==> config.mk <==
export PLATFORM = asap7
export DESIGN_NAME = branch_predictor
export DESIGN_NICKNAME = d
export VERILOG_FILES = /design/src/rtl/branch_predictor.sv
export SDC_FILE = /design/constraint.sdc
export NUM_CORES = 1
export LEC_CHECK = 0
export ABC_AREA = 1
export BUFFER_PORTS_ARGS = -buffer_cell BUFx4_ASAP7_75t_R
export CAP_MARGIN = 40
export CORE_ASPECT_RATIO = 0.9
export CORE_UTILIZATION = 40
export CORNER = WC
export DETAILED_ROUTE_END_ITERATION = 12
export SYNTH_ARGS = -nofsm -noshare
export SYNTH_HDL_FRONTEND = slang
export SYNTH_SLANG_ARGS = --single-unit
==> constraint.sdc <==
# times in ps, capacitances in fF
create_clock -name CLK -period 1105 [get_ports CLK]
set_input_delay 110.5 -clock CLK [delete_from_list [all_inputs] [get_ports CLK]]
set_output_delay 110.5 -clock CLK [all_outputs]
set_load 1 [all_outputs]
==> src/rtl/branch_predictor.sv <==
`default_nettype none
// ============================================================================
// Module      : branch_predictor
// Description : Direct-mapped branch target buffer with per-entry saturating
//               direction counters and resolved/mispredicted branch counters.
//               Lookup is combinational off registered state; updates land
//               at the clock edge that ends the update cycle.
// Revision    : 1.0 - initial release
// ============================================================================
module branch_predictor #(
  parameter int ENTRIES = 16,
  parameter int CNT_W   = 2
) (
  input  logic        CLK,
  input  logic        RST,
  input  logic [31:0] lookup_pc,
  output logic        pred_hit,
  output logic        pred_taken,
  output logic [31:0] pred_target,
  input  logic        update_en,
  input  logic [31:0] update_pc,
  input  logic        update_taken,
  input  logic [31:0] update_target,
  input  logic        update_mispredict,
  input  logic        flush_all,
  output logic [31:0] branch_cnt,
  output logic [31:0] mispred_cnt
);

  localparam int IDX_W = $clog2(ENTRIES);
  localparam int TAG_W = 30 - IDX_W;

  // Counter encodings: saturation limits, weakly-taken and weakly-not-taken
  localparam logic [CNT_W-1:0] c_CNT_MAX  = {CNT_W{1'b1}};
  localparam logic [CNT_W-1:0] c_CNT_MIN  = {CNT_W{1'b0}};
  localparam logic [CNT_W-1:0] c_CNT_ONE  = CNT_W'(1);
  localparam logic [CNT_W-1:0] c_CNT_WT   = {1'b1, {(CNT_W-1){1'b0}}};
  localparam logic [CNT_W-1:0] c_CNT_WNT  = {1'b0, {(CNT_W-1){1'b1}}};
  localparam logic [31:0]      c_CNT32_MAX = 32'hFFFF_FFFF;

  // Table storage
  logic [ENTRIES-1:0] r_valid;
  logic [TAG_W-1:0]   r_tag    [ENTRIES];
  logic [31:0]        r_target [ENTRIES];
  logic [CNT_W-1:0]   r_cnt    [ENTRIES];
  logic [31:0]        r_branch_cnt;
  logic [31:0]        r_mispred_cnt;

  // Lookup side
  logic [IDX_W-1:0] w_lk_idx;
  logic [TAG_W-1:0] w_lk_tag;
  logic [CNT_W-1:0] w_lk_cnt;

  // Update side
  logic [IDX_W-1:0] w_up_idx;
  logic [TAG_W-1:0] w_up_tag;
  logic             w_up_hit;
  logic             w_up_write;
  logic             w_alloc;
  logic [CNT_W-1:0] w_up_cnt;
  logic [CNT_W-1:0] w_cnt_inc;
  logic [CNT_W-1:0] w_cnt_dec;

  // Byte-offset bits of word-aligned PCs carry no information
  logic w_unused_pc_bits;
  assign w_unused_pc_bits = ^{lookup_pc[1:0], update_pc[1:0]};

  assign w_lk_idx = lookup_pc[IDX_W+1:2];
  assign w_lk_tag = lookup_pc[31:IDX_W+2];
  assign w_lk_cnt = r_cnt[w_lk_idx];

  assign pred_hit    = r_valid[w_lk_idx] && (r_tag[w_lk_idx] == w_lk_tag);
  assign pred_taken  = pred_hit && w_lk_cnt[CNT_W-1];
  assign pred_target = pred_taken ? r_target[w_lk_idx] : (lookup_pc + 32'd4);

  assign w_up_idx   = update_pc[IDX_W+1:2];
  assign w_up_tag   = update_pc[31:IDX_W+2];
  assign w_up_hit   = r_valid[w_up_idx] && (r_tag[w_up_idx] == w_up_tag);
  // flush_all drops any concurrent table update
  assign w_up_write = update_en && !flush_all;
  assign w_alloc    = w_up_write && !w_up_hit && update_taken;

  assign w_up_cnt  = r_cnt[w_up_idx];
  assign w_cnt_inc = (w_up_cnt == c_CNT_MAX) ? w_up_cnt : (w_up_cnt + c_CNT_ONE);
  assign w_cnt_dec = (w_up_cnt == c_CNT_MIN) ? w_up_cnt : (w_up_cnt - c_CNT_ONE);

  assign branch_cnt  = r_branch_cnt;
  assign mispred_cnt = r_mispred_cnt;

  // Valid bits and direction counters: reset, flush, train on hit, allocate on taken miss
  always_ff @(posedge CLK or posedge RST) begin
    if (RST) begin
      r_valid <= '0;
      for (int i = 0; i < ENTRIES; i++) begin
        r_cnt[i] <= c_CNT_WNT;
      end
    end else if (flush_all) begin
      r_valid <= '0;
    end else if (update_en) begin
      if (w_up_hit) begin
        r_cnt[w_up_idx] <= update_taken ? w_cnt_inc : w_cnt_dec;
      end else if (update_taken) begin
        r_valid[w_up_idx] <= 1'b1;
        r_cnt[w_up_idx]   <= c_CNT_WT;
      end
    end
  end

  // Tags and targets need no reset: an entry is only ever read while its valid bit is set
  always_ff @(posedge CLK) begin
    if (w_up_write && update_taken) begin
      r_target[w_up_idx] <= update_target;
      if (w_alloc) begin
        r_tag[w_up_idx] <= w_up_tag;
      end
    end
  end

  // Resolved-branch and mispredict counters, saturating, counted even during flush
  always_ff @(posedge CLK or posedge RST) begin
    if (RST) begin
      r_branch_cnt  <= '0;
      r_mispred_cnt <= '0;
    end else if (update_en) begin
      if (r_branch_cnt != c_CNT32_MAX) begin
        r_branch_cnt <= r_branch_cnt + 32'd1;
      end
      if (update_mispredict && (r_mispred_cnt != c_CNT32_MAX)) begin
        r_mispred_cnt <= r_mispred_cnt + 32'd1;
      end
    end
  end

endmodule
`default_nettype wire

==> results.json, run 1 <==
{
  "dr_wl_m3_um": 12400,
  "tightest_slew_ps": 278,
  "dp_hpwl_um": 17900,
  "ys_warn_count": 1,
  "worst_r2r_path_depth": 17,
  "grt_pass1_wl_um": 38400,
  "criticalPathCategory": "in2out",
  "ys_ff_latch": 1040,
  "vias": 70000,
  "hold_class": "in2reg",
  "dp_cells": 8486,
  "synth.distinct_cells": 47,
  "clk_pin_slew_ps": 25,
  "slew_headroom_pct": 13.2,
  "hold_end": "r_target[12][26]",
  "drc": 0,
  "async_reset_ff_share_pct": 10.8,
  "fillers": 11600,
  "start_kind": "input pin",
  "fp.dieW_um": 53.5,
  "power_density_nw_per_um2": 2730,
  "fmax_mhz": 982,
  "ctsHoldBuffers": 0,
  "via_per_inst": 8.14,
  "leakagePower_uw": 11.5,
  "grt-ovfl-total": 0,
  "r2r_end": "r_tag[11][22]",
  "fin_area_sq_um": 1000,
  "cts.sinks": 1040,
  "min_from": "update_target[26]",
  "wirelength_m2_um": 10600,
  "area_growth_pct": 4.94,
  "synth.avg_cell_area_sq_um": 0.119,
  "num_antenna_cells": 0,
  "detail-route-antenna-nets": 0,
  "boundaryPins": 200,
  "r2r-start": "r_tag[8][7]",
  "layout_setup_ws_ps": 86.6,
  "drv_cap": 0,
  "final_nets": 8141,
  "root_buffer": "BUFx16f",
  "drt_wl_total_um": 27100,
  "cts_setup_buffers": 0,
  "seq_area_frac_synth_pct": 32.7,
  "core-area_sq_um": 2380,
  "grt_max_degree": 69,
  "tns_ps": 0,
  "grt_use_total_pct": 12.3,
  "synth_flop_cell": "DFFHQNx1",
  "rrSetupSlack_ps": 292,
  "cts_tree": "done",
  "multiInputGateArea_sq_um": 544,
  "rsz0062_at_grt": "no",
  "dr.pass1.iters": 6,
  "cts_max_path_buffers": 3,
  "cp.required_ps": 995,
  "instances_no_fill": 8604,
  "ff_latch_area_sq_um": 313,
  "wl_m4_um": 3570,
  "critPathCaptureType": "output port",
  "post_dp_cell_area_sq_um": 966,
  "rows": 171,
  "worstPathMaxFanout": 27,
  "syn_inst": 8032,
  "synth_area_sq_um": 957,
  "post_cts_resized": 0,
  "worst_ir_drop_vdd_mv": 1.29,
  "io_buffers": 197,
  "drv_slew": 0,
  "crit_path_start": "lookup_pc[2]",
  "fin_skew_ps": 19.0,
  "cp.arrival_ps": 908,
  "die_h_um": 48.4,
  "report.final.hold_viol_count": 0,
  "first_global_vias": 60300,
  "cts_max_level": 3,
  "layout_commonest_cell": "NOR2x1",
  "setup_violations": 0,
  "hold_path_depth": 2,
  "post-place-ws_ps": 101,
  "layout_common_cells": "1262 x NOR2x1, 1047 x INVx1, 928 x DFFHQNx1",
  "cts_made_buffers": 66,
  "finalCritPeriodShare_pct": 92.2,
  "dieArea_sq_um": 2590,
  "routedWlPerCell_um": 3.15,
  "gp_congestion": 0.613,
  "power.total_uw": 2740,
  "drtIter0Drc": 1394,
  "post-route-min-period_ps": 1018,
  "start_util_pct": 40.2,
  "status": "finished clean",
  "insertion_delay_ps": 139,
  "drive_above_1_share_pct": 16.3
}
==> area by class of cell <==
| type | instances | share of cell area (%) |
|---|---|---|
| clock buffer | 102 | 3.37 |
| clock inverter | 16 | 0.353 |
| tie | 112 | 0.488 |
| tap | 515 | 1.50 |
| inverter | 1063 | 4.72 |
| sequential | 1040 | 31.2 |
| timing repair buffer | 422 | 4.23 |
| multi-input combinational | 5334 | 54.2 |
==> through the flow <==
step	utilization, %	hold WS, ps
floorplan	-	77.6
global placement	40.6	80.2
detailed placement	40.6	81.6
CTS	42.2	10.2
global route	42.2	17.1
finish	42.2	33.3
==> metal layers <==
metal / GRT usage (%) / vias to the layer above / share of wire [%]
M1: - / 25600 / -
M2: 30.6 / 39600 / 39
M3: 23.9 / 4494 / 46
M4: 3.87 / 298 / 13
M5: 1.55 / 0 / 1.8
M6: 0 / 0 / 0
M7: 0 / - / 0
==> where the power goes <==
part / internal, uW / switching [uW]
clock network: 545 / 348
logic: 297 / 373
registers: 1080 / 88.8
total: 1920 / 810
==> cells in the mapped netlist (3+ instances only) <==
| master | count | area share (%) |
|---|---|---|
| AND2x2 | 103 | 0.94 |
| AND3x1 | 141 | 1.3 |
| AND4x1 | 18 | 0.19 |
| AND5x1 | 5 | 0.061 |
| AO21x1 | 801 | 7.3 |
| AO21x2 | 8 | 0.085 |
| AO221x1 | 54 | 0.82 |
| AO22x1 | 6 | 0.082 |
| AO32x1 | 13 | 0.16 |
| AOI211x1 | 10 | 0.18 |
| AOI21x1 | 332 | 4.0 |
| AOI221x1 | 8 | 0.17 |
| AOI22x1 | 83 | 1.3 |
| BUFx12f | 16 | 0.44 |
| BUFx2 | 406 | 3.1 |
| BUFx3 | 69 | 0.63 |
| BUFx4 | 6 | 0.064 |
| BUFx4f | 42 | 0.51 |
| BUFx5 | 9 | 0.11 |
| BUFx6f | 46 | 0.70 |
| DFFASRHQNx1 | 112 | 4.4 |
| DFFHQNx1 | 928 | 28 |
| INVx1 | 1054 | 4.8 |
| INVx2 | 5 | 0.030 |
| NAND2x1 | 905 | 8.3 |
| NAND2x2 | 118 | 1.8 |
| NAND3x1 | 114 | 1.9 |
| NAND3x2 | 6 | 0.18 |
| NOR2x1 | 1262 | 12 |
| NOR2x2 | 11 | 0.17 |
| NOR3x1 | 18 | 0.30 |
| OA211x2 | 80 | 0.98 |
| OA21x2 | 317 | 3.4 |
| OA22x2 | 24 | 0.37 |
| OAI21x1 | 735 | 9.0 |
| OAI22x1 | 23 | 0.35 |
| OR3x1 | 45 | 0.41 |
| XNOR2x2 | 3 | 0.050 |
| XOR2x2 | 85 | 1.4 |
==> worst max-delay path by stage <==
stage / to / slack (ps) / cells past startpoint
floorplan: r_cnt[0] / 271 / 1
global placement: r_tag[2][0] / 101 / 18
detailed placement: r_tag[2][0] / 101 / 18
CTS: pred_target[19] / 107 / 17
global route: pred_target[19] / 60 / 17
finish: pred_target[17] / 87 / 18
==> sequential cells by signal, indices dropped and copies added (netlist names) <==
register and cells:
r_cnt 32, mispred_cnt 32, branch_cnt 32, r_valid 16
r_target 512, r_tag 416
==> critical path: stages <==
cell,delay [ps]
BUFx12,44
INVx4,57
BUFx6f,66
BUFx3,61
OA21x2,40
OA21x2,33
NOR2x1,27
OA21x2,46
OAI21x1,21
NAND2x1,31
NAND2x1,32
NOR2x1,30
AND3x1,31
NAND2x1,36
BUFx3,81
OAI21x1,31
NAND2x1,32
BUFx4,41
==> cells by family (layout without fill, tap and decap cells) <==
| group | after synthesis | in the layout | synth area share, % |
|---|---|---|---|
| buffers and inverters | 1657 | 1603 | 10.4 |
| AOI/OAI and AO/OA | 2495 | 2495 | 28.2 |
| DFF | 1040 | 1040 | 32.7 |
| and+or+nand+nor | 2751 | 2751 | 27.1 |
| other | 1 | 112 | 0.00457 |
| xor gates and xnor gates | 88 | 88 | 1.48 |
Power figures use the tool's default switching activity.
==> inputs of run 2 (changes only) <==
--- a/config.mk
+++ b/config.mk
@@ -8,10 +8,13 @@
 export ABC_AREA = 1
 export BUFFER_PORTS_ARGS = -buffer_cell BUFx4_ASAP7_75t_R
 export CAP_MARGIN = 40
+export CELL_PAD_IN_SITES_DETAIL_PLACEMENT = 1
+export CELL_PAD_IN_SITES_GLOBAL_PLACEMENT = 2
 export CORE_ASPECT_RATIO = 0.9
 export CORE_UTILIZATION = 40
 export CORNER = WC
 export DETAILED_ROUTE_END_ITERATION = 12
+export PLACE_DENSITY_LB_ADDON = 0.1
 export SYNTH_ARGS = -nofsm -noshare
 export SYNTH_HDL_FRONTEND = slang
 export SYNTH_SLANG_ARGS = --single-unit
==> run 2 against run 1 <==
  * Worst setup slack worse by 28 ps
  * Routed wire length is 11% higher
  * Sequential share of layout area is 0.12 points lower
  * Final cell count is 0.38% higher
  * Register-to-register slack worse by 40 ps
  * Via count is 1.5% higher
  * Clock power is 1% higher
  * Core utilization is 0.16 points higher
==> results.json, run 2 (same netlist as run 1, synthesis figures left out) <==
{
  "root_buffer": "BUFx16f",
  "tightest_slew_ps": 284,
  "worst_ir_drop_vdd_mv": 1.37,
  "routedWlPerCell_um": 3.49,
  "dp_cells": 8518,
  "worstPathCellList": "BUFx5 > INVx4 > NOR2x1 > BUFx6f > NAND2x1 > AND3x1 > NAND2x1 > AOI21x1 > OAI21x1 > NAND2x1 > NOR2x1 > NAND2x1 > NOR2x1 > NAND2x1 > NOR2x2 > NAND3x1 > NAND2x1 > BUFx4",
  "start_kind": "input pin",
  "num_antenna_cells": 0,
  "rows": 171,
  "cts_tree": "done",
  "finalCritPeriodShare_pct": 94.7,
  "cp.arrival_ps": 936,
  "grt_max_degree": 72,
  "drv_slew": 0,
  "cp.required_ps": 995,
  "criticalPathCategory": "in2out",
  "leakagePower_uw": 11.6,
  "layout_common_cells": "1262 x NOR2x1, 1047 x INVx1, 928 x DFFHQNx1",
  "post_cts_resized": 0,
  "status": "finished clean",
  "tns_ps": 0,
  "drv_cap": 0,
  "drive_above_1_share_pct": 16.6,
  "slowest_stage": "NOR2x2",
  "largest_reg_flops": 512,
  "gp_congestion": 0.589,
  "grt_use_total_pct": 13.7,
  "setup_violations": 0,
  "via_per_inst": 8.23,
  "grt_pass1_wl_um": 42100,
  "start_util_pct": 40.2,
  "drc": 0,
  "first_global_vias": 63100,
  "rsz0062_at_grt": "no",
  "io_buffers": 197,
  "insertion_delay_ps": 138,
  "reg_top3": "r_target: 512 flops, r_tag: 416 flops",
  "layout_commonest_cell": "NOR2x1",
  "power_density_nw_per_um2": 2740,
  "fillers": 15100,
  "core-area_sq_um": 2380,
  "cts_setup_buffers": 0,
  "worstPathMaxFanout": 36,
  "dieArea_sq_um": 2590,
  "die_h_um": 48.4,
  "cts_made_buffers": 68,
  "instances_no_fill": 8637,
  "post-route-min-period_ps": 1046,
  "cts_max_level": 3,
  "detail-route-antenna-nets": 0,
  "regMostFlops": "r_target",
  "cts_max_path_buffers": 3,
  "critPathCaptureType": "output port",
  "dp_hpwl_um": 20100,
  "final_nets": 8175,
  "area_growth_pct": 5.34,
  "report.final.hold_viol_count": 0,
  "fp.dieW_um": 53.5,
  "post-route-util_pct": 42.4,
  "drtIter0Drc": 1160,
  "dr.pass1.iters": 4,
  "drt_wl_total_um": 30200,
  "clk_pin_slew_ps": 21,
  "cts.sinks": 1040,
  "grt-ovfl-total": 0,
  "fin_skew_ps": 16.2,
  "boundaryPins": 200,
  "cp_common_cell": "NAND2x1",
  "fmax_mhz": 956,
  "hold_class": "in2async",
  "vias": 71100,
  "slowest_delay_ps": 74,
  "slew_headroom_pct": 11.2,
  "ctsHoldBuffers": 0
}
-- run 2: cell types whose count changed in the layout (fill, tap and decap cells not counted) --
| cell | previous run | this run |
|---|---|---|
| CKINVDCx14 | 1 | 0 |
| CKINVDCx8 | 1 | 0 |
| BUFx6f | 41 | 64 |
| INVx3 | 8 | 6 |
| BUFx10 | 9 | 7 |
| BUFx2 | 97 | 110 |
| INVx8 | 1 | 3 |
| CKINVDCx20 | 1 | 0 |
| INVx6 | 2 | 0 |
| BUFx24 | 62 | 63 |
| BUFx8 | 0 | 2 |
| INVx5 | 1 | 0 |
| CKINVDCx12 | 0 | 1 |
| BUFx12 | 2 | 3 |
-- run 2: report_power, final --
group	switching (uW)	internal (uW)	total (uW)
Sequential	89.1	1080	1170
Combinational	380	299	686
Clock	350	553	904
-- run 2: per-layer routing --
layer  wire (um)  GRT usage (%)  vias to the layer above
M1             -              -                    25700
M2         13200           35.1                    41800
M3         14000           27.0                     3350
M4          2550           3.10                      262
M5           461           1.41                        0
M6             0              0                        0
M7             0              0                        -
-- run 2: layout make-up --
type | instances | area [sq um] | share of cell area, %
clock buffers | 108 | 34.7 | 3.44
flip-flops and latches | 1040 | 313 | 31.1
multi-input cells | 5334 | 544 | 53.9
tie cells | 112 | 4.90 | 0.486
inverters | 1063 | 47.4 | 4.71
well taps | 515 | 15.0 | 1.49
repair buffers | 454 | 46.5 | 4.61
clock inverters | 11 | 2.42 | 0.240
-- run 2: path summary, 6_finish.rpt --
kind	slack (ps)	end	startpoint	cells past startpoint
setup reg to reg	252	r_cnt[17]	r_tag[8][7]	18
min in group CLK	27	r_valid[4]	flush_all	2
hold reg to reg	81	mispred_cnt[31]	mispred_cnt[31]	1
hold / removal	20	mispred_cnt[7]	RST	2
max in group asynchronous	852	r_cnt[14]	RST	3
setup / recovery	59	pred_target[0]	lookup_pc[3]	18
-- run 2: stage by stage --
step / power, uW / cell area, sq um / hold WS (ps) / setup slack (ps)
2_1_floorplan: 1770 / 961 / 77.6 / 271
3_3_place_gp: 1880 / 970 / 80.3 / 84.0
3_5_place_dp: 1880 / 970 / 81.9 / 70.4
4_1_cts: 2770 / 1010 / 0.855 / 88.5
5_1_grt: 2840 / 1010 / 8.23 / 31.3
6_report: 2760 / 1010 / 19.7 / 58.7
-- run 2: critical path: cells and delay by family --
kind | cells | cell delay, ps
and+or+nand+nor | 12 | 473
buffers and inverters | 4 | 180
AOI/OAI and AO/OA | 2 | 75
==> inputs of run 3 (changes only) <==
==> constraint.sdc (replaced) <==
# times in ps, capacitances in fF
create_clock -name CLK -period 1105 [get_ports CLK]
set_input_delay 110.5 -clock CLK [delete_from_list [all_inputs] [get_ports CLK]]
set_output_delay 110.5 -clock CLK [all_outputs]
set_load 10 [all_outputs]
==> run 3 against run 2 <==
  * Critical path type unchanged
  * Combinational power up 5.5%
  * Clock skew shrank 0.61 ps
  * Global-route usage increased by 0.10 points
  * First-iteration DRC count shrank 17%
  * Non-clock buffer count is the same
  * Routed wire length up 0.90%
  * Sequential share of layout area hardly changed
  * Hold slack improved by 11 ps
  * Count of clock-buffer cells in the layout shrank 7
  * Critical endpoint is now pred_target[22]
  * Core utilization barely moved
  * Final area barely moved
==> results.json, run 3 (same netlist as run 1, synthesis figures left out) <==
{
  "status": "finished clean",
  "dr_wl_m3_um": 14200,
  "setup_violations": 0,
  "routedWlPerCell_um": 3.52,
  "drtIter0Drc": 964,
  "slew_headroom_pct": 9.96,
  "drt_wl_total_um": 30400,
  "final_nets": 8176,
  "grt_max_degree": 69,
  "dieArea_sq_um": 2590,
  "fin_skew_ps": 15.6,
  "tns_ps": 0,
  "drive_above_1_share_pct": 16.6,
  "cts_made_buffers": 69,
  "cts_tree": "done",
  "crit_path_start": "lookup_pc[2]",
  "die_h_um": 48.4,
  "fmax_mhz": 956,
  "post-route-min-period_ps": 1046,
  "cp.arrival_ps": 936,
  "grt-ovfl-total": 0,
  "boundaryPins": 200,
  "power_density_nw_per_um2": 2780,
  "cts_setup_buffers": 0,
  "worst_ir_drop_vdd_mv": 1.29,
  "r2r-start": "r_tag[8][7]",
  "dr.pass1.iters": 4,
  "layout_common_cells": "1262 x NOR2x1, 1047 x INVx1, 928 x DFFHQNx1",
  "grt_pass1_wl_um": 42300,
  "min_from": "flush_all",
  "rrSetupSlack_ps": 266,
  "criticalPathCategory": "in2out",
  "num_antenna_cells": 0,
  "cts_max_path_buffers": 3,
  "vias": 71500,
  "instances_no_fill": 8641,
  "ctsHoldBuffers": 0,
  "worstPathMaxFanout": 32,
  "insertion_delay_ps": 135,
  "finalCritPeriodShare_pct": 94.7,
  "slowest_delay_ps": 114,
  "layout_commonest_cell": "NOR2x1",
  "fp.dieW_um": 53.5,
  "fillers": 15100,
  "drc": 0,
  "drv_slew": 0,
  "start_kind": "input pin",
  "gp_congestion": 0.588,
  "worstPathCellList": "BUFx12 > INVx4 > BUFx2 > AOI211x1 > OAI21x1 > AOI21x1 > OAI21x1 > AOI22x1 > AND2x2 > NAND2x1 > NOR2x1 > NAND2x1 > BUFx5 > OAI21x1 > NAND2x1 > BUFx4",
  "start_util_pct": 40.2,
  "core-area_sq_um": 2380,
  "tightest_slew_ps": 288,
  "dp_cells": 8518,
  "dp_hpwl_um": 20400,
  "root_buffer": "BUFx16f",
  "wl_m4_um": 2640,
  "cp.required_ps": 995,
  "rsz0062_at_grt": "no",
  "cts.sinks": 1040,
  "drv_cap": 0,
  "leakagePower_uw": 11.6,
  "reg_top3": "r_target: 512 flops, r_tag: 416 flops",
  "regMostFlops": "r_target",
  "rows": 171,
  "cts_max_level": 3,
  "first_global_vias": 62600,
  "post_cts_resized": 0,
  "detail-route-antenna-nets": 0,
  "clk_pin_slew_ps": 20,
  "report.final.hold_viol_count": 0,
  "slowest_stage": "BUFx2",
  "area_growth_pct": 5.41,
  "grt_use_total_pct": 13.8,
  "critPathCaptureType": "output port",
  "largest_reg_flops": 512,
  "hold_class": "in2reg",
  "wirelength_m2_um": 13200,
  "io_buffers": 197,
  "via_per_inst": 8.27
}
==> run 3: stage by stage <==
stage	total power, uW	util, %	worst slack [ps]	cell area [sq um]	hold WS [ps]
2_1_floorplan	1810	-	252	961	77.6
3_3_place_gp	1910	40.8	66.2	971	79.7
3_5_place_dp	1920	40.8	60.4	971	80.9
4_1_cts	2820	42.4	82.0	1010	10.5
5_1_grt	2890	42.4	41.1	1010	22.2
6_report	2810	42.4	58.6	1010	30.8
==> run 3: final timing paths <==
path / cells after the start / to
setup / recovery: 16 / pred_target[22]
hold / removal: 2 / r_valid[4]
setup reg to reg: 18 / r_cnt[17]
hold reg to reg: 1 / mispred_cnt[31]
max in group asynchronous: 3 / mispred_cnt[26]
min in group asynchronous: 2 / r_cnt[9]
==> run 3: power breakdown <==
group / total [uW] / switching (uW) / internal [uW]
clock: 909 / 352 / 556
combinational: 724 / 418 / 299
sequential: 1170 / 89.3 / 1080
==> run 3: area by class of cell <==
type                       count  area (sq um)  area share, %
tie                          112          4.90          0.486
tap                          515          15.0           1.49
sequential                  1040           313           31.0
multi-input combinational   5334           544           53.9
timing repair buffer         454          47.3           4.69
clock inverter                22          2.54          0.252
inverter                    1063          47.4           4.71
clock buffer                 101          34.6           3.43
==> run 3: worst max-delay path: cells and delay by family <==
family,cells,cell delay (ps)
compound gates,6,269
simple gates,5,143
buf+inv,5,355
==> run 3: per-layer routing <==
| layer | track usage (%) | vias up |
|---|---|---|
| M1 | - | 25700 |
| M2 | 35.2 | 42100 |
| M3 | 27.4 | 3436 |
| M4 | 3.15 | 273 |
| M5 | 1.20 | 2 |
| M6 | 0 | 2 |
| M7 | 0 | - |
